<file path="src/rtl/uart_frame_pkg.sv">
// uart_frame_pkg: frame format shared by the UART frame receiver and transmitter.
package uart_frame_pkg;
    localparam logic [7:0] HDR = 8'hA5;
    localparam int FRAME_LEN = 7;
    localparam int POS_W = 11;
    typedef enum logic [1:0] {IDLE, PAYLOAD, CHECKSUM} rx_state_t;
endpackage

</file>
<file path="src/rtl/uart_frame_rx.sv">
// uart_frame_rx: parses 7-byte position frames, validates checksum/range, tracks link liveness.
module uart_frame_rx
    import uart_frame_pkg::*;
#(
    parameter int BYTE_TIMEOUT = 65000,
    parameter int LINK_TIMEOUT = 6500000
) (
    input  logic             clk,
    input  logic             rst,
    input  logic [7:0]       rx_data,
    input  logic             rx_valid,
    output logic [POS_W-1:0] remote_x,
    output logic [POS_W-1:0] remote_y,
    output logic [7:0]       remote_state,
    output logic             frame_ok,
    output logic             frame_err,
    output logic [7:0]       err_count,
    output logic             link_alive
);
    localparam int BT_W = $clog2(BYTE_TIMEOUT + 1);
    localparam int LT_W = $clog2(LINK_TIMEOUT + 1);

    rx_state_t state, state_nx;
    logic [2:0] idx, idx_nx;
    logic [7:0] acc, acc_nx;
    logic [7:0] payload [FRAME_LEN-2];
    logic [BT_W-1:0] byte_timer;
    logic [LT_W-1:0] link_timer;
    logic timeout, accept, reject;

    // A byte arriving on the expiry cycle keeps the frame alive.
    assign timeout = state != IDLE && !rx_valid && byte_timer == BT_W'(BYTE_TIMEOUT - 1);
    assign accept = state == CHECKSUM && rx_valid && rx_data == acc
                    && payload[0][7:3] == 5'd0 && payload[2][7:3] == 5'd0;
    assign reject = (state == CHECKSUM && rx_valid && !accept) || timeout;

    always_comb begin
        state_nx = state;
        idx_nx = idx;
        acc_nx = acc;
        case (state)
            IDLE: if (rx_valid && rx_data == HDR) begin
                state_nx = PAYLOAD;
                idx_nx = '0;
                acc_nx = '0;
            end
            PAYLOAD: if (rx_valid) begin
                acc_nx = acc ^ rx_data;
                idx_nx = idx + 3'd1;
                state_nx = (idx == 3'(FRAME_LEN - 3)) ? CHECKSUM : PAYLOAD;
            end
            CHECKSUM: if (rx_valid) state_nx = IDLE;
            default: state_nx = IDLE;
        endcase
        if (timeout) state_nx = IDLE;
    end

    always_ff @(posedge clk) begin
        if (rst) begin
            state <= IDLE;
            idx <= '0;
            acc <= '0;
            byte_timer <= '0;
            link_timer <= '0;
            remote_x <= '0;
            remote_y <= '0;
            remote_state <= '0;
            frame_ok <= 1'b0;
            frame_err <= 1'b0;
            err_count <= '0;
            link_alive <= 1'b0;
        end else begin
            state <= state_nx;
            idx <= idx_nx;
            acc <= acc_nx;
            byte_timer <= (rx_valid || state == IDLE || timeout) ? '0 : byte_timer + BT_W'(1);
            frame_ok <= accept;
            frame_err <= reject;
            if (reject && err_count != 8'hFF) err_count <= err_count + 8'd1;
            if (accept) begin
                remote_x <= {payload[0][2:0], payload[1]};
                remote_y <= {payload[2][2:0], payload[3]};
                remote_state <= payload[4];
                link_timer <= '0;
                link_alive <= 1'b1;
            end else begin
                if (link_timer != LT_W'(LINK_TIMEOUT)) link_timer <= link_timer + LT_W'(1);
                if (link_timer == LT_W'(LINK_TIMEOUT - 1)) link_alive <= 1'b0;
            end
        end
    end

    always_ff @(posedge clk) begin
        if (state == PAYLOAD && rx_valid) payload[idx] <= rx_data;
    end
endmodule

</file>
<file path="config.mk">
export PLATFORM = ihp-sg13g2
export DESIGN_NAME = uart_frame_rx
export DESIGN_NICKNAME = d
export VERILOG_FILES = /design/src/rtl/uart_frame_pkg.sv /design/src/rtl/uart_frame_rx.sv
export SDC_FILE = /design/constraint.sdc
export NUM_CORES = 1
export LEC_CHECK = 0
export ABC_AREA = 1
export BUFFER_PORTS_ARGS = -buffer_cell sg13g2_buf_2
export CAP_MARGIN = 20
export CORE_MARGIN = 20
export CORE_UTILIZATION = 55
export DETAILED_ROUTE_END_ITERATION = 12
export GPL_ROUTABILITY_DRIVEN = 1
export PLACE_DENSITY_LB_ADDON = 0.08
export SLEW_MARGIN = 20
export SYNTH_ARGS = -nofsm -noshare
export SYNTH_HDL_FRONTEND = slang
export SYNTH_SLANG_ARGS = --single-unit
</file>
<file path="constraint.sdc">
create_clock -name clk -period 2.2 [get_ports clk]
set_clock_uncertainty 0.2 [all_clocks]
set_input_delay 0.22 -clock clk [delete_from_list [all_inputs] [get_ports clk]]
set_output_delay 0.22 -clock clk [all_outputs]
set_load 0.01 [all_outputs]
</file>
==> key figures, run 1 <==
Synth
  • Area share of the largest cell type after synthesis: 0.625
  • Sequential fraction of the synthesis area: 0.625
  • Yosys reg bits: 133
  • Post-synthesis area per instance: 16.7 um2
  • Largest cells by area after synthesis: dfrbpq_1, o21ai_1, nand2_1
  • Number of distinct library cells after synthesis: 24
  • Yosys warnings: 1
  • Post-synth top area cell: dfrbpq_1
  • Cells after Synth: 624
  • Cell Area, Synth: 10,400 um2

Cells and area
  • N_diodes: 0
  • Area grow syn2layout: 25.0%
  • Share of layout cells above drive strength 1: 0.130
  • Most frequent cells in the layout: dfrbpq_1, tiehi, nand2_1
  • Non-Filler Instances: 884
  • Final nets: 892

Global route
  • Number of global-route vias before repair: 4,802
  • Grt ovf: 0
  • Tot GR Track Use: 0.0792
  • First-pass GRT wire length: 29.2 mm
  • Initial antenna violation count: 0
  • Largest net degree at the start of global routing: 17

Setup path
  • Req. time, crit path: 2290 ps
  • Crit path max-delay family: simple AND/OR/NAND/NOR gates
  • Critical path, cell by cell: nand2_2 -> nor3_2 -> nand4_1 -> nor3_2 -> nand4_1 -> nor3_2 -> nand4_1 -> nor3_2 -> nand2_2 -> nand2_2 -> nor2b_2
  • RR Endpoint: link_timer[22]
  • Worst reg-to-reg path cell count: 11
  • Crit end category: flip-flop
  • Setup crit start kind: flip-flop
  • R2R Path Start: link_timer[0]
  • Worst Path Arrival: 2170 ps
  • Reg2Reg Setup Slack: 130 ps
  • Critical Path Max Stage Delay: 220 ps
  • Critical path fanouts, max: 4
  • WS Path Type: flip-flop to flip-flop
  • Critical-path top delay cell: nand4_1
  • CP most frequent cell: nor3_2
  • Buffers plus inverters on the worst setup path: 0

Route
  • Avg WL per Cell: 20.2 um
  • DRC violations left: 0
  • Via count: 4,580
  • Final wirelength: 17.9 mm
  • DR pass1 iterations: 4
  • Iteration-0 DRC Markers: 160
  • Post-route ant nets: 0
  • Avg Vias per Cell: 5.18

STA
  • Setup ws final: 128 ps
  • Tmin final: 2070 ps
  • Fmax: 483 MHz
  • Max-slew violation count: 0
  • # setup viols final: 0
  • Slew margin rel.: 0.874
  • Slew @ Worst Pin: 317 ps
  • Fin. Hold Viols: 0
  • Final Cycle Share: 0.942
  • Max-fanout violation count: 1

Job
  • Max cap viols: 0

Floorplan
  • Tapcells: 0
  • Die height: 178 um
  • DIE AREA: 31,600 um2
  • Initial core utilization: 0.574
  • Core region area: 18,200 um2
  • IO Count: 52
  • Chip width: 178 um
  • Core Rows: 35

Place
  • Routability cong.: 0.502
  • Cells after DPL: 815
  • Port Buffers: 51
  • Post-place setup slack: 186 ps
  • HPWL after DPL: 12.9 mm

Run status
  • Failing checks: max-fanout violations
  • Status: finished with violations

Worst hold path
  • Worst Hold Path EP: byte_timer[0]
  • Hold Crit Class: flip-flop to flip-flop
  • Hold path cells: 1
  • Hold Path Origin: byte_timer[0]

Clock tree
  • CTS tree: done
  • TritonCTS Sinks: 133
  • CTS Buf Count: 49
  • Clock Tree Root: buf_4
  • H-tree levels: 5
  • Clk pin slew, worst setup/hold paths: 30 ps
  • Worst-Skew Late Latency: 420 ps
  • CTS Buffer Depth: 3

Pwr
  • Peak VDD IR: 5820 uV
  • Pwr dens: 395 nW/um2
  • P_leak: 383 nW
stage by stage:
stage / hold WS (ps) / util / total power (W) / cell area, um2 / setup TNS (ps)
after global placement: 55.4 / 0.656 / 0.00340 / 11900 / 0
after detailed placement: 60.5 / 0.656 / 0.00340 / 11900 / 0
final: 72.6 / 0.718 / 0.00515 / 13000 / 0
after global routing: 90.9 / 0.718 / 0.00530 / 13000 / -20.4
after floorplan: 45.6 / - / 0.00337 / 11400 / 0
after CTS: 70.8 / 0.715 / 0.00516 / 13000 / 0
synth_stat cells (all sizes together):
master	n
tiehi	1
nor2	71
o21ai	82
buf	22
nand4	10
nor2b	12
a21o	1
xor2	4
nor3	48
a21oi	18
inv	90
a22oi	1
nor4	9
nand3	6
and2	3
nand3b	1
xnor2	5
nand2	105
nand2b	2
dfrbpq	133
kinds of logic after synthesis:
| group | Yosys count | share of synthesized area |
|---|---|---|
| buffers and inverters | 112 | 0.0625 |
| AND/OR/NAND/NOR | 267 | 0.210 |
| other | 1 | 0.000696 |
| flip-flops | 133 | 0.625 |
| AO/OA/AOI/OAI | 102 | 0.0893 |
| XOR/XNOR | 9 | 0.0125 |
worst register-to-register path: cells and delay by family, from the launching register on:
kind,cells,stage delay (ps)
flops,1,200
simple gates,11,1560
where the power goes:
part | internal [W] | total, W | switching (W)
sequential | 0.00328 | 0.00328 | 0.00000325
combinational | 0.0000274 | 0.0000983 | 0.0000708
clock | 0.00108 | 0.00177 | 0.000684
routing by layer:
layer / GRT usage / vias to the layer above / wire length (um)
Metal1: - / 2492 / -
Metal4: 0.000435 / 0 / 336
Metal3: 0.125 / 71 / 7750
Metal2: 0.200 / 2017 / 9800
Metal5: 0 / - / 0
state kept, by name (all words and copies together), names as in the netlist:
register      cells
frame_err         1
state             2
remote_x         11
payload          40
remote_state      8
link_alive        1
link_timer       23
frame_ok          1
remote_y         11
acc               8
err_count         8
byte_timer       16
idx               3
worst max path at each step:
stage,slack [ps],end,cells past startpoint,start
after floorplan,390,link_timer[22],11,link_timer[0]
after global placement,260,link_timer[22],11,link_timer[0]
after detailed placement,190,link_timer[22],11,link_timer[0]
after CTS,150,link_timer[22],11,link_timer[0]
after global routing,-20,link_timer[22],11,link_timer[0]
final,130,link_timer[22],11,link_timer[0]
timing repair:
| action | in CTS | in global routing |
|---|---|---|
| hold endpoints to repair | 65 | 0 |
| setup endpoints to repair | 0 | 4 |
| hold buffers | 12 | 0 |
| setup buffers | 0 | 3 |
| resized for setup | 0 | 3 |
area by class of cell:
class | instances | area [um2]
inverters | 90 | 492
repair buffers | 96 | 905
multi-input cells | 378 | 3270
clock inverters | 5 | 27.2
fillers | 856 | 5130
clock buffers | 49 | 856
tie cells | 133 | 965
flip-flops and latches | 133 | 6520
No activity file was read; power rests on OpenSTA's default activity.
==> run 2, diff against run 1 <==
==> constraint.sdc (replaced) <==
create_clock -name clk -period 2.2 [get_ports clk]
set_clock_uncertainty 0.2 [all_clocks]
set_input_delay 0.44 -clock clk [delete_from_list [all_inputs] [get_ports clk]]
set_output_delay 0.44 -clock clk [all_outputs]
set_load 0.01 [all_outputs]
==> key figures, run 2 (synthesis results as in run 1) <==
Global route
  • Largest net degree at the start of global routing: 17 (unchanged)
  • Tot GR Track Use: 0.0772 (was 0.0792)
  • First-pass GRT wire length: 28.5 mm (was 29.2 mm)
  • Initial antenna violation count: 0 (unchanged)
  • Grt ovf: 0 (unchanged)
  • Number of global-route vias before repair: 4,770 (was 4,802)

Cells and area
  • Biggest registers after layout: payload (40), link_timer (23), byte_timer (16) (unchanged)
  • N_diodes: 0 (unchanged)
  • Area grow syn2layout: 23.3% (was 25.0%)
  • Share of layout cells above drive strength 1: 0.136 (was 0.130)
  • Final nets: 881 (was 892)
  • Layout Utilization: 0.708 (was 0.718)
  • Finished Cell Area: 12,900 um2 (was 13,000 um2)
  • Max FFs per register: 40 (unchanged)
  • Most frequent cells in the layout: dfrbpq_1, tiehi, nand2_1 (unchanged)
  • Non-Filler Instances: 873 (was 884)
  • Reg with most FFs: payload (unchanged)

Clock tree
  • TritonCTS Sinks: 133 (unchanged)
  • H-tree levels: 5 (unchanged)
  • Worst-Skew Late Latency: 430 ps (was 420 ps)
  • Clk pin slew, worst setup/hold paths: 30 ps (about the same)
  • CTS Buffer Depth: 3 (unchanged)
  • CTS tree: done (unchanged)
  • CTS Buf Count: 49 (unchanged)
  • Clock Tree Root: buf_4 (unchanged)

Setup path
  • Crit path to: link_timer[22] (unchanged)
  • Crit end category: flip-flop (unchanged)
  • RR Endpoint: link_timer[22] (unchanged)
  • Req. time, crit path: 2300 ps (was 2290 ps)
  • Worst reg-to-reg path cell count: 12 (was 11)
  • Reg2Reg Setup Slack: 170 ps (was 130 ps)
  • WS Path Type: flip-flop to flip-flop (unchanged)
  • R2R Path Start: link_timer[0] (unchanged)
  • Setup crit start kind: flip-flop (unchanged)
  • Critical path fanouts, max: 4 (unchanged)
  • Worst setup path startpoint: link_timer[0] (unchanged)
  • Worst Path Arrival: 2120 ps (was 2170 ps)

Pwr
  • Peak VDD IR: 3810 uV (was 5820 uV)
  • Design Power: 0.00514 W (was 0.00515 W)
  • P_leak: 389 nW (was 383 nW)
  • Pwr dens: 400 nW/um2 (was 395 nW/um2)

Floorplan
  • Initial core utilization: 0.574 (unchanged)
  • Tapcells: 0 (unchanged)
  • Core Rows: 35 (unchanged)
  • IO Count: 52 (unchanged)
  • Chip width: 178 um (unchanged)
  • Core region area: 18,200 um2 (unchanged)
  • DIE AREA: 31,600 um2 (unchanged)
  • Die height: 178 um (unchanged)

Route
  • WL Metal4: 180 um (was 336 um)
  • Avg WL per Cell: 19.9 um (was 20.2 um)
  • DRC violations left: 0 (unchanged)
  • Final wirelength: 17.4 mm (was 17.9 mm)
  • Iteration-0 DRC Markers: 207 (was 160)
  • Detail Route Metal3 WL: 7.77 mm (was 7.75 mm)
  • Wire length on Metal2: 9.45 mm (was 9.80 mm)
  • Avg Vias per Cell: 5.16 (was 5.18)
  • DR pass1 iterations: 4 (unchanged)
  • Post-route ant nets: 0 (unchanged)
  • Via count: 4,501 (was 4,580)

Job
  • Max cap viols: 0 (unchanged)

STA
  • Final Cycle Share: 0.922 (was 0.942)
  • Max-fanout violation count: 1 (unchanged)
  • Slew margin rel.: 0.837 (was 0.874)
  • Fin. Hold Viols: 0 (unchanged)
  • # setup viols final: 0 (unchanged)
  • Final setup TNS: 0 ps (unchanged)
  • Max-slew violation count: 0 (unchanged)
  • Slew @ Worst Pin: 407 ps (was 317 ps)
  • Tmin final: 2030 ps (was 2070 ps)
  • Fmax: 493 MHz (was 483 MHz)

Place
  • Port Buffers: 51 (unchanged)
  • HPWL after DPL: 12.9 mm (about the same)
  • Placed cell area: 11,900 um2 (about the same)
  • Cells after DPL: 817 (was 815)
  • Routability cong.: 0.502 (about the same)

Worst hold path
  • Hold Crit Class: flip-flop to flip-flop (unchanged)

Run status
  • Status: finished with violations (unchanged)
  • Failing checks: max-fanout violations (unchanged)
[run 2: cell types whose count changed in the layout (fill, tap and decap cells not counted)]
cell and delta:
nor2b_1 -1, nor2_2 -1, dlygate4sd3_1 -11, nor2_1 +1, nor2b_2 +1, buf_2 +5
buf_4 -1, buf_1 -4
[run 2: worst min-delay path by stage]
stage                             start  cells past startpoint            end  slack, ps
after detailed placement  byte_timer[0]                      1  byte_timer[0]         70
final                     byte_timer[0]                      1  byte_timer[0]         80
after global routing           rx_valid                      4       state[0]         80
after global placement    byte_timer[0]                      1  byte_timer[0]         60
after CTS                      rx_valid                      4       state[1]         70
after floorplan           byte_timer[0]                      1  byte_timer[0]         50
[run 2: timing repair]
action / 4_1_cts / 5_1_grt
hold buffers: 1 / 0
endpoints found under the setup margin: 0 / 3
hold endpoints to repair: 2 / 0
setup buffers: 0 / 1
resized for setup: 0 / 3
[run 2: critical path, stage by stage (launching register included)]
cell	delay [ps]
dfrbpq_1	210
nand2_2	70
nor3_2	130
nand4_1	130
buf_2	120
nor3_2	120
nand4_1	220
nor3_2	120
nand4_1	210
nor3_2	170
nand2_2	90
nand2_2	40
nor2b_2	90
[run 2: metrics by stage]
step	hold WS (ps)	setup WS [ps]
after floorplan	45.6	391
after global placement	56.7	200
after detailed placement	70.6	156
after CTS	71.2	205
after global routing	78.5	-3.51
final	80.2	172
[run 2: where the power goes]
group / switching (W) / internal (W)
sequential: 0.00000339 / 0.00328
combinational: 0.0000681 / 0.0000182
clock: 0.000685 / 0.00108
[run 2: final cells by class]
type	count	area, um2
fill	885	5310
clock inverter	5	27.2
timing repair buffer	85	728
clock buffer	49	856
inverter	90	492
multi-input combinational	378	3270
sequential	133	6520
tie	133	965
[run 2: per-layer routing]
layer   vias up  track usage  share of wire
Metal2     1987        0.192           0.54
Metal3       34        0.125           0.45
Metal5        -            0              0
Metal4        0            0          0.010
Metal1     2480            -              -
==> run 3, diff against run 2 <==
REMOVE_ABC_BUFFERS = 1   (was not set)
clock period = 1.9 ns   (was 2.2 ns; I/O delays follow)
==> key figures, run 3 (synthesis results as in run 1) <==
Setup path
  • Setup crit start kind: flip-flop (unchanged)
  • Req. time, crit path: 2000 ps (was 2300 ps)
  • Worst Path Arrival: 1890 ps (was 2120 ps)
  • Crit end category: flip-flop (unchanged)
  • Critical path fanouts, max: 4 (unchanged)
  • Reg2Reg Setup Slack: 120 ps (was 170 ps)
  • RR Endpoint: link_timer[22] (unchanged)
  • WS Path Type: flip-flop to flip-flop (unchanged)
  • R2R Path Start: link_timer[2] (was link_timer[0])
  • Worst reg-to-reg path cell count: 11 (was 12)
  • Worst setup path startpoint: link_timer[2] (was link_timer[0])

STA
  • # setup viols final: 0 (unchanged)
  • Fmax: 561 MHz (was 493 MHz)
  • Max-fanout violation count: 1 (unchanged)
  • RSZ-0062 raised after global routing: true
  • Slew @ Worst Pin: 328 ps (was 407 ps)
  • Slew margin rel.: 0.869 (was 0.837)
  • Final Cycle Share: 0.939 (was 0.922)
  • Fin. Hold Viols: 0 (unchanged)
  • Tmin final: 1780 ps (was 2030 ps)
  • Max-slew violation count: 0 (unchanged)

Route
  • Avg Vias per Cell: 5.10 (was 5.16)
  • Post-route ant nets: 0 (unchanged)
  • DR pass1 iterations: 4 (unchanged)
  • Via count: 4,555 (was 4,501)
  • Final wirelength: 17.6 mm (was 17.4 mm)
  • DRC violations left: 0 (unchanged)
  • Avg WL per Cell: 19.7 um (was 19.9 um)
  • Iteration-0 DRC Markers: 172 (was 207)

Worst hold path
  • Hold path cells: 4 (was 1)
  • Hold Path Origin: rx_data[6] (was byte_timer[0])
  • Hold Crit Class: input pin to flip-flop (was flip-flop to flip-flop)
  • Worst Hold Path EP: acc[6] (was byte_timer[0])

Clock tree
  • H-tree levels: 5 (unchanged)
  • Clock Tree Root: buf_4 (unchanged)
  • Clk pin slew, worst setup/hold paths: 40 ps (was 30 ps)
  • CTS Buf Count: 49 (unchanged)
  • TritonCTS Sinks: 133 (unchanged)
  • CTS tree: done (unchanged)
  • Worst-Skew Late Latency: 430 ps (about the same)
  • CTS Buffer Depth: 3 (unchanged)

Global route
  • Tot GR Track Use: 0.0775 (was 0.0772)
  • Number of global-route vias before repair: 4,790 (was 4,770)
  • Initial antenna violation count: 0 (unchanged)
  • First-pass GRT wire length: 28.6 mm (was 28.5 mm)
  • Largest net degree at the start of global routing: 17 (unchanged)
  • Grt ovf: 0 (unchanged)

Floorplan
  • Initial core utilization: 0.574 (unchanged)
  • Core region area: 18,200 um2 (unchanged)
  • Chip width: 178 um (unchanged)
  • Core Rows: 35 (unchanged)
  • Tapcells: 0 (unchanged)
  • DIE AREA: 31,600 um2 (unchanged)
  • IO Count: 52 (unchanged)
  • Die height: 178 um (unchanged)

Pwr
  • Clock power share: 0.342 (was 0.345)
  • Comb power frac: 0.017 (about the same)
  • P_leak: 383 nW (was 389 nW)
  • Pwr dens: 454 nW/um2 (was 400 nW/um2)
  • Peak VDD IR: 9010 uV (was 3810 uV)
  • Share of power burned in registers: 0.641 (was 0.639)
  • Sw Share: 0.144 (was 0.147)
  • Design Power: 0.00593 W (was 0.00514 W)
  • Power Internal: 0.00508 W (was 0.00438 W)
  • Switching power total: 0.000856 W (was 0.000757 W)

Run status
  • Status: finished with violations (unchanged)
  • Failing checks: max-fanout violations (unchanged)

Cells and area
  • Most frequent cells in the layout: tiehi, dfrbpq_1, nand2_1 (was dfrbpq_1, tiehi, nand2_1)
  • Area grow syn2layout: 25.2% (was 23.3%)
  • Commonest non-fill, non-tap cell in the layout: tiehi
  • Reg with most FFs: payload (unchanged)
  • Share of layout cells above drive strength 1: 0.147 (was 0.136)
  • Final nets: 902 (was 881)
  • Max FFs per register: 40 (unchanged)
  • N_diodes: 0 (unchanged)
  • Layout Utilization: 0.719 (was 0.708)
  • Fillers: 836 (was 885)
  • Biggest registers after layout: payload (40), link_timer (23), byte_timer (16) (unchanged)

Place
  • Routability cong.: 0.501 (was 0.502)
  • HPWL after DPL: 13.2 mm (was 12.9 mm)
  • Port Buffers: 51 (unchanged)

Job
  • Max cap viols: 0 (unchanged)
[run 3: cell count changes in the layout (fill, tap and decap cells not counted), moves of 2 or more]
| cell | change |
|---|---|
| inv_2 | +2 |
| buf_2 | -3 |
| nand2_2 | +6 |
| dfrbpq_1 | -3 |
| inv_1 | -2 |
| nand2_1 | -6 |
| dfrbpq_2 | +3 |
| buf_4 | +3 |
| buf_1 | +20 |
[run 3: worst max path at each step]
stage / to / slack (ps)
detailed placement: remote_state[1] / -50
global placement: remote_state[5] / 9
finish: link_timer[22] / 120
floorplan: link_timer[12] / -300
CTS: byte_timer[15] / 30
global route: link_timer[22] / -80
[run 3: metal layers]
layer / part of all wire / up-vias / wire [um] / track usage
Metal1: - / 2521 / - / -
Metal2: 0.55 / 1989 / 9650 / 0.195
Metal3: 0.43 / 45 / 7580 / 0.122
Metal4: 0.020 / 0 / 355 / 0.00217
Metal5: 0 / - / 0 / 0
[run 3: power by group through the flow]
stage | registers, W | clock network (W) | logic (W)
6_report | 0.00380 | 0.00203 | 0.000102
5_1_grt | 0.00380 | 0.00220 | 0.000117
4_1_cts | 0.00380 | 0.00205 | 0.0000947
3_5_place_dp | 0.00384 | 0 | 0.0000933
3_3_place_gp | 0.00384 | 0 | 0.0000911
2_1_floorplan | 0.00384 | 0 | 0.0000583
[run 3: layout make-up]
class / count / area [um2] / area share
Clock inverter: 5 / 27.2 / 0.00208
Timing Repair Buffer: 106 / 905 / 0.0693
Sequential cell: 133 / 6520 / 0.499
Tie cell: 133 / 965 / 0.0739
Multi-Input combinational cell: 378 / 3290 / 0.252
Clock buffer: 49 / 856 / 0.0656
Inverter: 90 / 495 / 0.0379
[run 3: timing repair]
action,4_1_cts,5_1_grt
hold buffers,1,1
hold endpoints to repair,4,1
endpoints found under the setup margin,0,12
setup buffers,0,3
resized for setup,0,15
[run 3: critical path: stages (launching register included)]
cell and delay (ps):
dfrbpq_2 190, inv_2 40, nor3_2 100, nand4_1 160
nor3_2 110, nand4_1 160, nor3_2 120, nand4_1 180
nor3_2 190, nand2_2 90, nand2_2 40, nor2b_2 90
[run 3: stage by stage]
stage | instances | area [um2] | worst slack [ps] | setup TNS [ps] | hold WS, ps
CTS | 890 | 13000 | 30.0 | 0 | 14.9
global route | 894 | 13100 | -77.1 | -185 | 14.7
global placement | 835 | 12100 | 9.00 | 0 | 55.0
detailed placement | 835 | 12100 | -46.0 | -564 | 63.5
floorplan | 734 | 11200 | -301 | -6190 | 45.6
finish | 894 | 13100 | 116 | 0 | 49.8
